### config.mk
export PLATFORM = asap7
export DESIGN_NAME = seq_clic
export DESIGN_NICKNAME = d
export VERILOG_FILES = /design/src/rtl/seq_clic.sv
export SDC_FILE = /design/constraint.sdc
export NUM_CORES = 1
export LEC_CHECK = 0
export ABC_AREA = 1
export BUFFER_PORTS_ARGS = -buffer_cell BUFx2_ASAP7_75t_R
export CAP_MARGIN = 10
export CORE_MARGIN = 1
export CORE_UTILIZATION = 60
export CORNER = WC
export CTS_BUF_LIST = BUFx8_ASAP7_75t_R
export DETAILED_ROUTE_END_ITERATION = 10
export GPL_TIMING_DRIVEN = 0
export HOLD_SLACK_MARGIN = 6.0
export PLACE_DENSITY = 0.92
export SYNTH_ARGS = -nofsm -noshare
export SYNTH_HDL_FRONTEND = slang
export SYNTH_SLANG_ARGS = --single-unit
### constraint.sdc
# times in ps, capacitances in fF
create_clock -name clk -period 1381 [get_ports clk]
set_input_delay 69.05 -clock clk [delete_from_list [all_inputs] [get_ports clk]]
set_output_delay 69.05 -clock clk [all_outputs]
set_load 2 [all_outputs]
### src/rtl/seq_clic.sv
// rtl/seq_clic.sv - sequential nesting interrupt controller with a threshold preemption stack.
// Optional CLIC_EDGE_EN adds per-source edge/level selection (edge_cfg) and edge detect registers.
module seq_clic #(
  parameter int NrSources  = 4,
  parameter int PrioWidth  = 3,
  parameter int StackDepth = 4,
  localparam int SrcWidth  = $clog2(NrSources),
  localparam int PtrWidth  = $clog2(StackDepth + 1)
) (
  input  logic                 clk,
  input  logic                 reset,
  input  logic [NrSources-1:0] irq_i,
  input  logic [NrSources-1:0] e,
  input  logic [PrioWidth-1:0] prio [NrSources],
`ifdef CLIC_EDGE_EN
  input  logic [NrSources-1:0] edge_cfg,
`endif
  input  logic                 claim,
  input  logic                 complete,
  output logic                 irq_req,
  output logic [SrcWidth-1:0]  index,
  output logic [PrioWidth-1:0] irq_prio,
  output logic [PrioWidth-1:0] t,
  output logic [PtrWidth-1:0]  depth
);

  logic [NrSources-1:0] pend, pend_nxt;
  logic [PrioWidth-1:0] stack [StackDepth];
  logic [PrioWidth-1:0] stack_top;
  logic                 found;
  logic [SrcWidth-1:0]  win_idx;
  logic [PrioWidth-1:0] win_prio;
  logic                 claim_acc, pop;
  logic [PrioWidth-1:0] t_after_pop;
  logic [PtrWidth-1:0]  depth_after_pop;

  assign claim_acc       = claim & irq_req;
  assign pop             = complete & (depth != '0);
  assign t_after_pop     = pop ? stack_top : t;
  assign depth_after_pop = pop ? depth - PtrWidth'(1) : depth;

  always_comb begin
    stack_top = '0;
    for (int j = 0; j < StackDepth; j++) begin
      if (PtrWidth'(j) == depth - PtrWidth'(1)) stack_top = stack[j];
    end
  end

`ifdef CLIC_EDGE_EN
  logic [NrSources-1:0] irq_q;

  always_ff @(posedge clk) begin
    if (reset) irq_q <= '0;
    else       irq_q <= irq_i;
  end

  // A fresh edge wins over the claim-clear of the same source.
  always_comb begin
    pend_nxt = '0;
    for (int i = 0; i < NrSources; i++) begin
      if (edge_cfg[i])
        pend_nxt[i] = (irq_i[i] & ~irq_q[i]) |
                      (pend[i] & ~(claim_acc && (index == SrcWidth'(i))));
      else
        pend_nxt[i] = irq_i[i];
    end
  end
`else
  always_comb begin
    pend_nxt = irq_i;
  end
`endif

  // Highest priority wins; >= lets the higher index take ties.
  always_comb begin
    found    = 1'b0;
    win_idx  = '0;
    win_prio = '0;
    for (int i = 0; i < NrSources; i++) begin
      if (pend[i] && e[i] && (prio[i] > t) && (!found || prio[i] >= win_prio)) begin
        found    = 1'b1;
        win_idx  = SrcWidth'(i);
        win_prio = prio[i];
      end
    end
  end

  always_ff @(posedge clk) begin
    if (reset) begin
      pend     <= '0;
      irq_req  <= 1'b0;
      index    <= '0;
      irq_prio <= '0;
    end else begin
      pend <= pend_nxt;
      // Suppress the offer right after a claim so the old winner is not re-offered
      // before the raised threshold has been applied.
      if (found && (depth != PtrWidth'(StackDepth)) && !claim_acc) begin
        irq_req  <= 1'b1;
        index    <= win_idx;
        irq_prio <= win_prio;
      end else begin
        irq_req  <= 1'b0;
      end
    end
  end

  // Complete pops first; a simultaneous claim then pushes the restored threshold.
  always_ff @(posedge clk) begin
    if (reset) begin
      t     <= '0;
      depth <= '0;
      for (int j = 0; j < StackDepth; j++) stack[j] <= '0;
    end else if (claim_acc) begin
      t     <= irq_prio;
      depth <= depth_after_pop + PtrWidth'(1);
      for (int j = 0; j < StackDepth; j++) begin
        if (PtrWidth'(j) == depth_after_pop) stack[j] <= t_after_pop;
      end
    end else begin
      t     <= t_after_pop;
      depth <= depth_after_pop;
    end
  end

endmodule

==> results summary, run 1 <==
The routed length on M3 is 293 um. TritonCTS built the clock tree. The final-layout fill cell count came out at 272. The worst setup path is launched from a flop.

The power density normalized to cell area is 1330 nW/um^2. The area overhead of the layout relative to synthesis is 14.3%. The combined area of all synthesized cells came out at 31.3 sq um.

The minimum clock period after layout is 791 ps. The class of the most critical setup path is reg2reg. For this design, the slowest cell found on the critical path is DFFHQNx1. The signal on the critical path passes through NAND2x1 > NOR2x1 > OAI21x1 > NOR2x1 > NAND2x1 > NAND2x1 > AOI21x1 > NOR2x1 > OAI21x1 > NAND2x1 > AOI21x1 > NAND2x2 > INVx1 > AOI21x1 > AOI21x1 > AOI21x1 > AOI21x1 > OAI21x1 > AOI21x1. After the flow finishes, the layout carries non-filler instances totaling 376. The via count of the first global-routing pass is 2364. The total core area came out at 50.4 sq um. The worst slack after detailed placement came out at 593 ps. During I/O placement, the number of pins put on the boundary was 36. The worst clock skew came out at 2.72 ps. The number of nets in the synthesized netlist is 313. Each instance of the synthesized netlist takes up on average 0.108 sq um. The clock passes through at most 2 buffers. Port buffering added 31 buffers. The top cell types in the final layout, fill and taps aside, are 63 x INVx1, 37 x BUFx2, 33 x NAND2x1. The first-iteration detailed-routing DRC count is 63. The cell total after placement is 372.

The count of clock tree sinks is 28. The worst stage delay on the critical path is 113 ps. The cell depth of the worst flop-to-flop path came out at 19. The fraction of M3 tracks used by global routing is 18.4%. Synthesis handed over a netlist of 289 instances.

The post-detailed-placement half-perimeter wirelength is 477 um. The congestion estimate from routability-driven global placement came to 0.547. The warning count from the yosys run is 1. The post-route fraction of the period consumed by the critical path is 57.3%.

The M2 track demand over resource came out at 19.0%. The effective utilization at floorplan came out at 62.1%. The worst setup path is captured at a flop. Based on the critical path, the design can be clocked at up to 1260 MHz. The total congestion overflow is 0. Leaving out fill and tap cells, the most frequent cell in the layout is INVx1.

The sum of M4 wire segment lengths after detailed routing came out at 55 um. Setup repair after global routing left no endpoint under its margin. In the global route stage, M4 resource usage came out at 1.24%.

The min-delay analysis places its worst path in the category in2reg. Measured along the y axis, the die boundary spans 9.22 um. The maximum level of the CTS H-tree came out at 1. The run finished with clean final reports. At the end of the flow, the number of nets in the layout was 349. The total stage count of the critical path is 19. CTS placed an instance of BUFx8 at the clock tree root.

Once detail routing completed, the nets flagged for antenna violations numbered 0. The number of core rows is 26. The max-cap violation count came out at 0. The required time of the critical path came out at 1427 ps. The die area is 85.1 sq um. Wires add up to 592 um. The leakage dissipation came out at 416 nW.

The M2 wire length came out at 219 um. The worst vdd rail ir drop came out at 422 uV. After detailed routing, the average wire length per cell comes to 1.57 um. The die boundary width is 9.22 um. The multi-input gate area in the final layout is 19.5 sq um. Gates resized during post-CTS repair numbered 0.

The gate family responsible for the most delay along the worst path is compound AO/OA/AOI/OAI gates. The DRC violation count after routing came out at 0. The clock latency on the worst-skew pair is 66 ps.

The number of vias per cell is 6.67. The area used by sequential logic in the layout came out at 8.16 sq um. Cells with a size suffix above 1 make up 24.4% of the layout. The fraction of the yosys area taken by sequential cells is 26.1%. The global-route wire length before repair came out at 988 um. M2 is the most crowded layer. The relative max-transition margin came out at 55.1%. The worst path setup slack after routing came out at 590 ps. The cell depth of the worst hold path came out at 2.

The setup-violating endpoint count in the final report is 0. STA puts the critical path data arrival time at 837 ps. The largest net degree at the start of global routing came out at 16. The number of iterations in the first detailed-routing pass came out at 3. The minimum setup slack among reg-to-reg paths came out at 590 ps. The final-report hold violation count came out at 0. The routed layout has 2509 vias. Hold repair after CTS inserted 0 buffers. The cell seen most often among critical-path stages is AOI21x1. Clock-pin slew was measured on the worst setup and hold paths at 26 ps. The clock buffer count from CTS came out at 3. After synthesis, the netlist uses 25 different library cells. The number of buffers and inverters on the critical path is 1.

The number of storage elements in the synthesis netlist is 28. The global routing usage summed across all routing layers is 8.77%. The count of buffers added by post-CTS timing repair for setup came out at 0. The transition at the pin with the smallest max-transition slack is 144 ps. The repair_antennas step left the layout with diodes totalling 0. Of all nets on the critical path, the largest fanout is 8.

The number of slew-limit violations in the final report came out at 0. In the final timing run, aggregate negative setup slack is 0 ps.
[registers in the layout (all words and copies together), names as in the netlist]
name,count
depth,3
stack,12
irq_req,1
index,2
t,3
irq_prio,3
pend,4
[through the flow]
step / hold slack (ps) / util (%) / power (W) / instance area (sq um)
after floorplan: 80.0 / - / 0.0000320 / 31.3
after global placement: 98.1 / 69.6 / 0.0000347 / 35.1
after detailed placement: 98.7 / 69.6 / 0.0000349 / 35.1
after CTS: 32.2 / 71.0 / 0.0000477 / 35.8
after global routing: 31.5 / 71.0 / 0.0000488 / 35.8
final: 32.9 / 71.0 / 0.0000476 / 35.8
[metal layers]
layer | share of wire [%] | vias to the layer above
M7 | 0 | -
M6 | 0 | 0
M5 | 4.1 | 0
M4 | 9.3 | 20
M3 | 49 | 162
M2 | 37 | 1319
M1 | - | 1008
[final cells by class]
class / count / share of cell area [%]
multi-input combinational: 188 / 54.5
inverter: 64 / 7.86
clock buffer: 4 / 1.96
sequential: 28 / 22.8
buffer: 9 / 2.28
timing repair buffer: 31 / 6.32
tap: 52 / 4.24
[synthesized netlist by cell type]
library cell	n	area (sq um)
NAND2x1	33	2.89
OA21x2	14	1.43
OR3x1	1	0.0875
INVx1	63	2.76
INVx2	1	0.0583
BUFx2	6	0.437
AOI21x1	18	2.10
AO221x1	1	0.146
AO32x1	2	0.233
OA211x2	6	0.700
AND4x1	4	0.408
BUFx3	1	0.0875
NOR3x1	4	0.642
AOI22x1	1	0.146
DFFHQNx1	28	8.16
NAND3x1	4	0.642
AO22x1	17	2.23
AND2x2	12	1.05
XOR2x2	1	0.160
AND3x1	9	0.787
OAI21x1	16	1.87
BUFx6f	2	0.292
NAND2x2	1	0.146
AO21x1	14	1.22
NOR2x1	30	2.62
[cell families (layout without fill, tap and decap cells)]
logic type,after synthesis,count (layout),share of synthesized area (%)
XOR/XNOR,1,1,0.512
AO/OA/AOI/OAI,89,89,32.2
flip-flops,28,28,26.1
AND/OR/NAND/NOR,98,98,29.6
buffers and inverters,73,108,11.6
[path summary, 6_finish.rpt]
path                     from          end
hold / removal       irq_i[0]      pend[0]
hold reg to reg   stack[2][0]  stack[2][0]
setup / recovery         t[0]  irq_prio[1]
setup reg to reg         t[0]  irq_prio[1]
[power breakdown]
| part | leakage [nW] | internal (W) | switching, W |
|---|---|---|---|
| Sequential | 73.2 | 0.0000200 | 0.000000474 |
| Clock | 13.2 | 0.00000770 | 0.00000549 |
| Combinational | 330 | 0.00000549 | 0.00000797 |
| Total | 416 | 0.0000332 | 0.0000139 |
Power figures use the tool's default switching activity.
==> inputs of run 2 (changes only) <==
CORE_UTILIZATION = 54   (was 60)
PLACE_DENSITY = 0.88   (was 0.92)
clock period = 690 ps   (was 1381 ps; I/O delays follow)
==> results summary, run 2 (synthesized netlist as in run 1, its figures left out) <==
The post-detailed-placement half-perimeter wirelength came out at 474 um. The worst path uses 103% of the clock period. The wire length per cell came out at 1.56 um. The largest register by flop count is stack. The worst hold margin came out at 11.3 ps. The CTS clock-pin slew for the worst setup and hold paths is 27 ps.

The number of vias per cell came out at 6.46. The number of core rows is 27. After detailed placement, the total cell area comes to 35.3 sq um.

TritonCTS built the clock tree. The via count of the first global-routing pass came out at 2497. In this run the remaining antenna-violating nets after routing total 0. The area used by sequential logic in the layout is 8.16 sq um. Counting the buffers created by CTS gives 3. The register with the most flip-flops in the layout has 12 of them. The die boundary height came out at 9.61 um. The sum of M4 wire segment lengths after detailed routing is 66 um. The run finished, with violations left. Leaving out fill and tap cells, the most frequent cell in the layout is INVx1.

The total congestion overflow came out at 0. The final-report hold violation count came out at 0. The area overhead of the layout relative to synthesis is 20.3%. The cell at the root of the clock tree is BUFx8. The total area inside the core boundary comes to 55.1 sq um. The number of slew-limit violations in the final report came to 0.

The largest registers in the layout are stack x12, pend x4. The global routing usage summed across all routing layers is 8.87%. In this run the number of H-tree levels came out at 1.

In the final layout, the multi-input gates occupy 19.7 sq um. Summing over every cut layer, the via total after detailed routing is 2583. The worst pin sits at a relative slew slack of 67.9%. The count of inserted antenna diode cells is 0. The DRC violation count after routing came out at 0. The number of buffers added on ports is 31. For this design, the sink count on the clock tree is 28. Setup repair after global routing could not meet its margin everywhere. The clock latency on the worst-skew pair is 67 ps.

The minimum clock period after layout is 713 ps. The required time of the critical path came out at 737 ps. Once the floorplan was initialized, standard cells occupied 56.8% of the core. The largest net degree at the start of global routing is 17. In this run the worst hold path is classified as in2reg.

Once routing completed, OpenROAD measured the worst setup slack at -23.0 ps. The final-layout fill cell count is 289. Excluding fillers, the count of instances in the completed layout stands at 400. For this design the ratio of total power to cell area is 2500 nW/um^2.

The maximum root-to-sink buffer count came out at 2. In the layout the commonest cells are 61 x INVx1, 55 x BUFx2, 30 x NAND2x1. The finished cells cover 37.7 sq um. The type of element launching the critical path is a flop. At the placement stage, the worst setup path has a slack of -75.0 ps. STA classifies the critical path endpoint as a flop. The setup-violating endpoint count in the final report is 5. The highest achievable clock rate came out at 1400 MHz.

36 I/O pins were placed. The aggregate routed wire length came out at 625 um. The number of iterations in the first detailed-routing pass came out at 3.

The die area is 92.4 sq um. The transition at the pin with the smallest max-transition slack came out at 103 ps. The global placer's final weighted congestion is 0.507. The worst clock skew came out at 3.64 ps. In this run the static leakage power is 452 nW.

The cell total after placement came out at 374. The worst vdd rail ir drop is 796 uV. The first global-routing pass estimated 1060 um of wire. The final reports fail on setup timing.

The max-cap violation count came out at 0. The die boundary width is 9.61 um. Cells with a size suffix above 1 make up 30.9% of the layout.

The detailed router finished its first iteration with 30 violations. The routed length on M3 is 304 um. The critical path is of the reg2reg type. The maximum fanout encountered on the critical timing path is 7. The M2 wire length is 237 um. After the last flow step, the layout net total stands at 371. The post-layout total power came out at 0.0000941 W. The worst path arrival time came out at 760 ps.
-- run 2: critical path, stage by stage, from the launching register on --
cell and delay, ps:
DFFHQNx1 82, BUFx6f 34, BUFx2 33, INVx1 25, AO21x1 41, NAND2x1 24, AND2x2 37, OAI21x1 18
AOI21x1 56, NAND2x1 38, AOI21x1 28, NOR2x1 22, AOI21x1 50, NAND3x1 32, AOI21x1 31, INVx1 22
NAND2x1 25, AOI21x1 29, AOI21x1 23, OAI21x1 20, AOI21x1 20
-- run 2: area by class of cell --
| class | instances | area share (%) |
|---|---|---|
| inverter | 64 | 7.55 |
| clock inverter | 1 | 0.194 |
| sequential | 28 | 21.7 |
| buffer | 9 | 2.17 |
| tap | 54 | 4.18 |
| timing repair buffer | 53 | 10.4 |
| clock buffer | 3 | 1.39 |
| multi-input combinational | 188 | 52.4 |
-- run 2: stage by stage --
stage               setup TNS, ps  utilization, %
floorplan                   -14.8               -
global placement             -299            64.0
detailed placement           -318            64.0
CTS                             0            68.0
global route                 -174            68.3
finish                      -65.7            68.3
-- run 2: layer usage --
| layer | GRT usage [%] | share of wire (%) | vias up |
|---|---|---|---|
| M1 | - | - | 1052 |
| M2 | 19.6 | 38 | 1356 |
| M3 | 18.7 | 49 | 155 |
| M4 | 2.05 | 11 | 20 |
| M5 | 2.43 | 2.7 | 0 |
| M6 | 0 | 0 | 0 |
| M7 | 0 | 0 | - |
-- run 2: path summary, 6_finish.rpt --
check                   start  cells after the start  slack, ps     endpoint
hold / removal          reset                      2         11  irq_prio[0]
setup reg to reg         t[1]                     20        -23  irq_prio[1]
hold reg to reg   stack[1][2]                      2         99  stack[1][2]
setup / recovery         t[1]                     20        -23  irq_prio[1]
-- run 2: repair_timing --
action                                  CTS  global route
setup buffers                            16             2
gates resized for setup                   4             1
pin swaps                                11            20
endpoints found under the setup margin    5             5
hold endpoints to repair                  4             0
hold buffers                              4             0
-- run 2: report_power, final --
group	switching (W)	leakage [nW]	total, W	internal, W
Clock	0.0000116	11.0	0.0000237	0.0000121
Sequential	0.000000917	73.2	0.0000410	0.0000400
Combinational	0.0000167	368	0.0000294	0.0000123
Total	0.0000292	452	0.0000941	0.0000644
==> inputs of run 3 (changes only) <==
TNS_END_PERCENT = 30   (was default)
==> results summary, run 3 (synthesized netlist as in run 1, its figures left out) <==
The run finished, with violations left. The checks that failed: setup timing. The count of nets after finishing is 366. The fraction of the core area covered by cells at the end of the flow came out at 67.3%. The number of vias per cell is 6.48. The CTS clock-pin slew for the worst setup and hold paths came out at 28 ps. The classification of the worst-slack hold path is in2reg. After the first detailed-routing iteration, the DRC count stood at 33. The minimum setup slack among reg-to-reg paths came out at -4 ps. The pre-antenna-repair detailed-routing pass consisted of 2 iterations. Walking the worst path, the cells encountered are BUFx6f > NAND2x1 > NAND2x1 > OAI21x1 > BUFx3 > OAI21x1 > NAND2x1 > INVx1 > AOI21x1 > BUFx6f > NAND2x1 > AOI21x1 > NOR2x1 > AOI21x1 > NAND3x1 > AOI21x1 > INVx1 > NAND2x1 > AOI21x1 > AOI21x1 > OAI21x1 > AOI21x1. The wire length per cell came out at 1.59 um. Across the VDD grid, the largest voltage drop is 1120 uV. Setup repair after global routing could not meet its margin everywhere. In this run the tool buffered the top-level ports with 31 buffer cells.

The critical path starts at t[2]. The power density normalized to cell area is 2530 nW/um^2. The M2 wire length is 230 um. Routability-driven placement finished with a final weighted congestion of 0.517. The total stage count of the critical path came out at 22. In this run the worst setup path terminates at irq_prio[0]. The maximum level of the CTS H-tree came out at 1.

The minimum clock period after layout is 694 ps. The critical-path cell with the highest stage delay is DFFHQNx1. The worst path arrival time came out at 741 ps. The portion of total power attributed to combinational logic came out at 30.6%. After detailed routing, the total wire length is 627 um. The number of flip-flops under the largest register name is 12. Global routing used 8.93% of the available tracks.

In the finished design, the share of the clock period the worst path needs comes to 101%. The clock latency on the worst-skew pair came out at 67 ps. The worst register-to-register path begins at t[2]. The standard cell area after detailed placement is 35.1 sq um.

The count of clock tree sinks came out at 28. The die boundary width is 9.61 um. The post-route netlist has 28.4% of its cells at a drive strength greater than 1. The area used by sequential logic in the layout is 8.16 sq um.

The total congestion overflow came out at 0. Sequential cells account for 43.7% of the total power. The net switching share of the total power came out at 31.3%.

The number of cells on the worst reg-to-reg path is 22. The effective utilization at floorplan is 56.8%. The top cell types in the final layout, fill and taps aside, are 62 x INVx1, 51 x BUFx2, 33 x NAND2x1. The detail route stage leaves a number of antenna-violating nets equal to 0. The worst clock skew came out at 3.53 ps. The DRC violation count after routing came out at 0. The final-report hold violation count is 0. The via total after detailed routing is 2559. The total core area came out at 55.1 sq um. The library cell used most frequently in the layout, excluding fill and tap cells, is INVx1. TritonCTS built the clock tree. The largest registers in the layout are stack x12, pend x4.

The clock buffer count from CTS is 3. The max-cap violation count came out at 0. The highest achievable clock rate came out at 1440 MHz. The transition at the pin with the smallest max-transition slack is 102 ps. The type of element launching the critical path is a flop. The total internal power is 0.0000641 W. The via count of the first global-routing pass came out at 2443. The final-layout fill cell count is 297. The post-detailed-placement half-perimeter wirelength is 473 um. The maximum root-to-sink buffer count came out at 2.

The cell seen most often among critical-path stages is AOI21x1. In this design, the largest share of critical-path delay is due to compound AO/OA/AOI/OAI gates. The register with the most flip-flops in the final layout is stack. The leakage dissipation is 442 nW. The worst pin sits at a relative slew slack of 68.1%. The die area is 92.4 sq um. The worst slack after detailed placement is -80.6 ps. The setup-violating endpoint count in the final report came out at 2. The multi-input gate area in the final layout is 19.5 sq um. The number of slew-limit violations in the final report is 0. The net switching power figure is 0.0000294 W. The buffers plus inverters on the worst setup path is 5.

The routed length on M3 came out at 308 um. The cell total after placement came out at 374. The reg-to-reg endpoint is irq_prio[0]. The worst path setup slack after routing came out at -4.27 ps. For this design the top-level I/O count stands at 36. The worst setup path is of the reg2reg kind. The required time of the critical path is 737 ps. Measured along the y axis, the die boundary spans 9.61 um. The floorplan has 27 rows. The cell at the root of the clock tree is BUFx8. The final instance count without filler cells is 395. The kind of capture point of the worst setup path is a flop. The count of inserted antenna diode cells came out at 0.

The sum of M4 wire segment lengths after detailed routing is 69 um. With fillers left out, the area of the finished cells amounts to 37.1 sq um. Per report_power, the clock group accounts for 25.8% of the total. The global-route wire length before repair is 1050 um. The largest net degree at the start of global routing came out at 17. Of all nets on the critical path, the largest fanout is 7.

The area overhead of the layout relative to synthesis came out at 18.5%. The worst stage delay on the critical path is 83 ps.
-- run 3: changes by cell type in the layout (fill, tap and decap cells not counted), moves of 2 or more --
cell,previous run,this run
BUFx3,5,3
NAND2x1,30,33
NAND2x2,4,1
BUFx2,55,51
-- run 3: stage by stage --
stage	setup TNS (ps)	hold WS, ps	power [W]
2_1_floorplan	-30.7	45.5	0.0000637
3_3_place_gp	-330	71.3	0.0000690
3_5_place_dp	-349	71.5	0.0000694
4_1_cts	0	10.3	0.0000936
5_1_grt	-116	11.9	0.0000964
6_report	-7.80	10.5	0.0000939
-- run 3: how the worst min path moves through the flow --
stage | endpoint | depth (start not counted) | from
after floorplan | pend[0] | 1 | irq_i[0]
after global placement | pend[2] | 2 | irq_i[2]
after detailed placement | pend[3] | 2 | irq_i[3]
after CTS | irq_prio[1] | 2 | reset
after global routing | irq_prio[0] | 2 | reset
final | irq_prio[1] | 2 | reset
-- run 3: power by group through the flow --
stage	Combinational, W	Sequential [W]	Clock, W
detailed placement	0.0000270	0.0000424	0
global placement	0.0000267	0.0000424	0
finish	0.0000287	0.0000410	0.0000242
CTS	0.0000285	0.0000410	0.0000241
global route	0.0000300	0.0000411	0.0000254
floorplan	0.0000214	0.0000423	0
-- run 3: area by class of cell --
type	count	area share, %
clock inverter	1	0.197
clock buffer	3	1.42
multi-input combinational	188	52.6
tap	54	4.25
buffer	9	2.20
inverter	64	7.63
timing repair buffer	48	9.71
sequential	28	22.0
-- run 3: routing by layer --
| layer | part of all wire, % | track usage, % | up-vias |
|---|---|---|---|
| M7 | 0 | 0 | - |
| M6 | 0 | 0 | 0 |
| M5 | 3.0 | 2.72 | 0 |
| M4 | 11 | 2.28 | 22 |
| M3 | 49 | 18.7 | 146 |
| M2 | 37 | 19.4 | 1349 |
| M1 | - | - | 1042 |
-- run 3: repair_timing --
item                                    4_1_cts  5_1_grt
pin swaps                                     6        1
hold buffers                                  4        0
endpoints found under the setup margin        5        5
gates resized for setup                       1        0
hold endpoints to repair                      4        0
setup buffers                                13        0
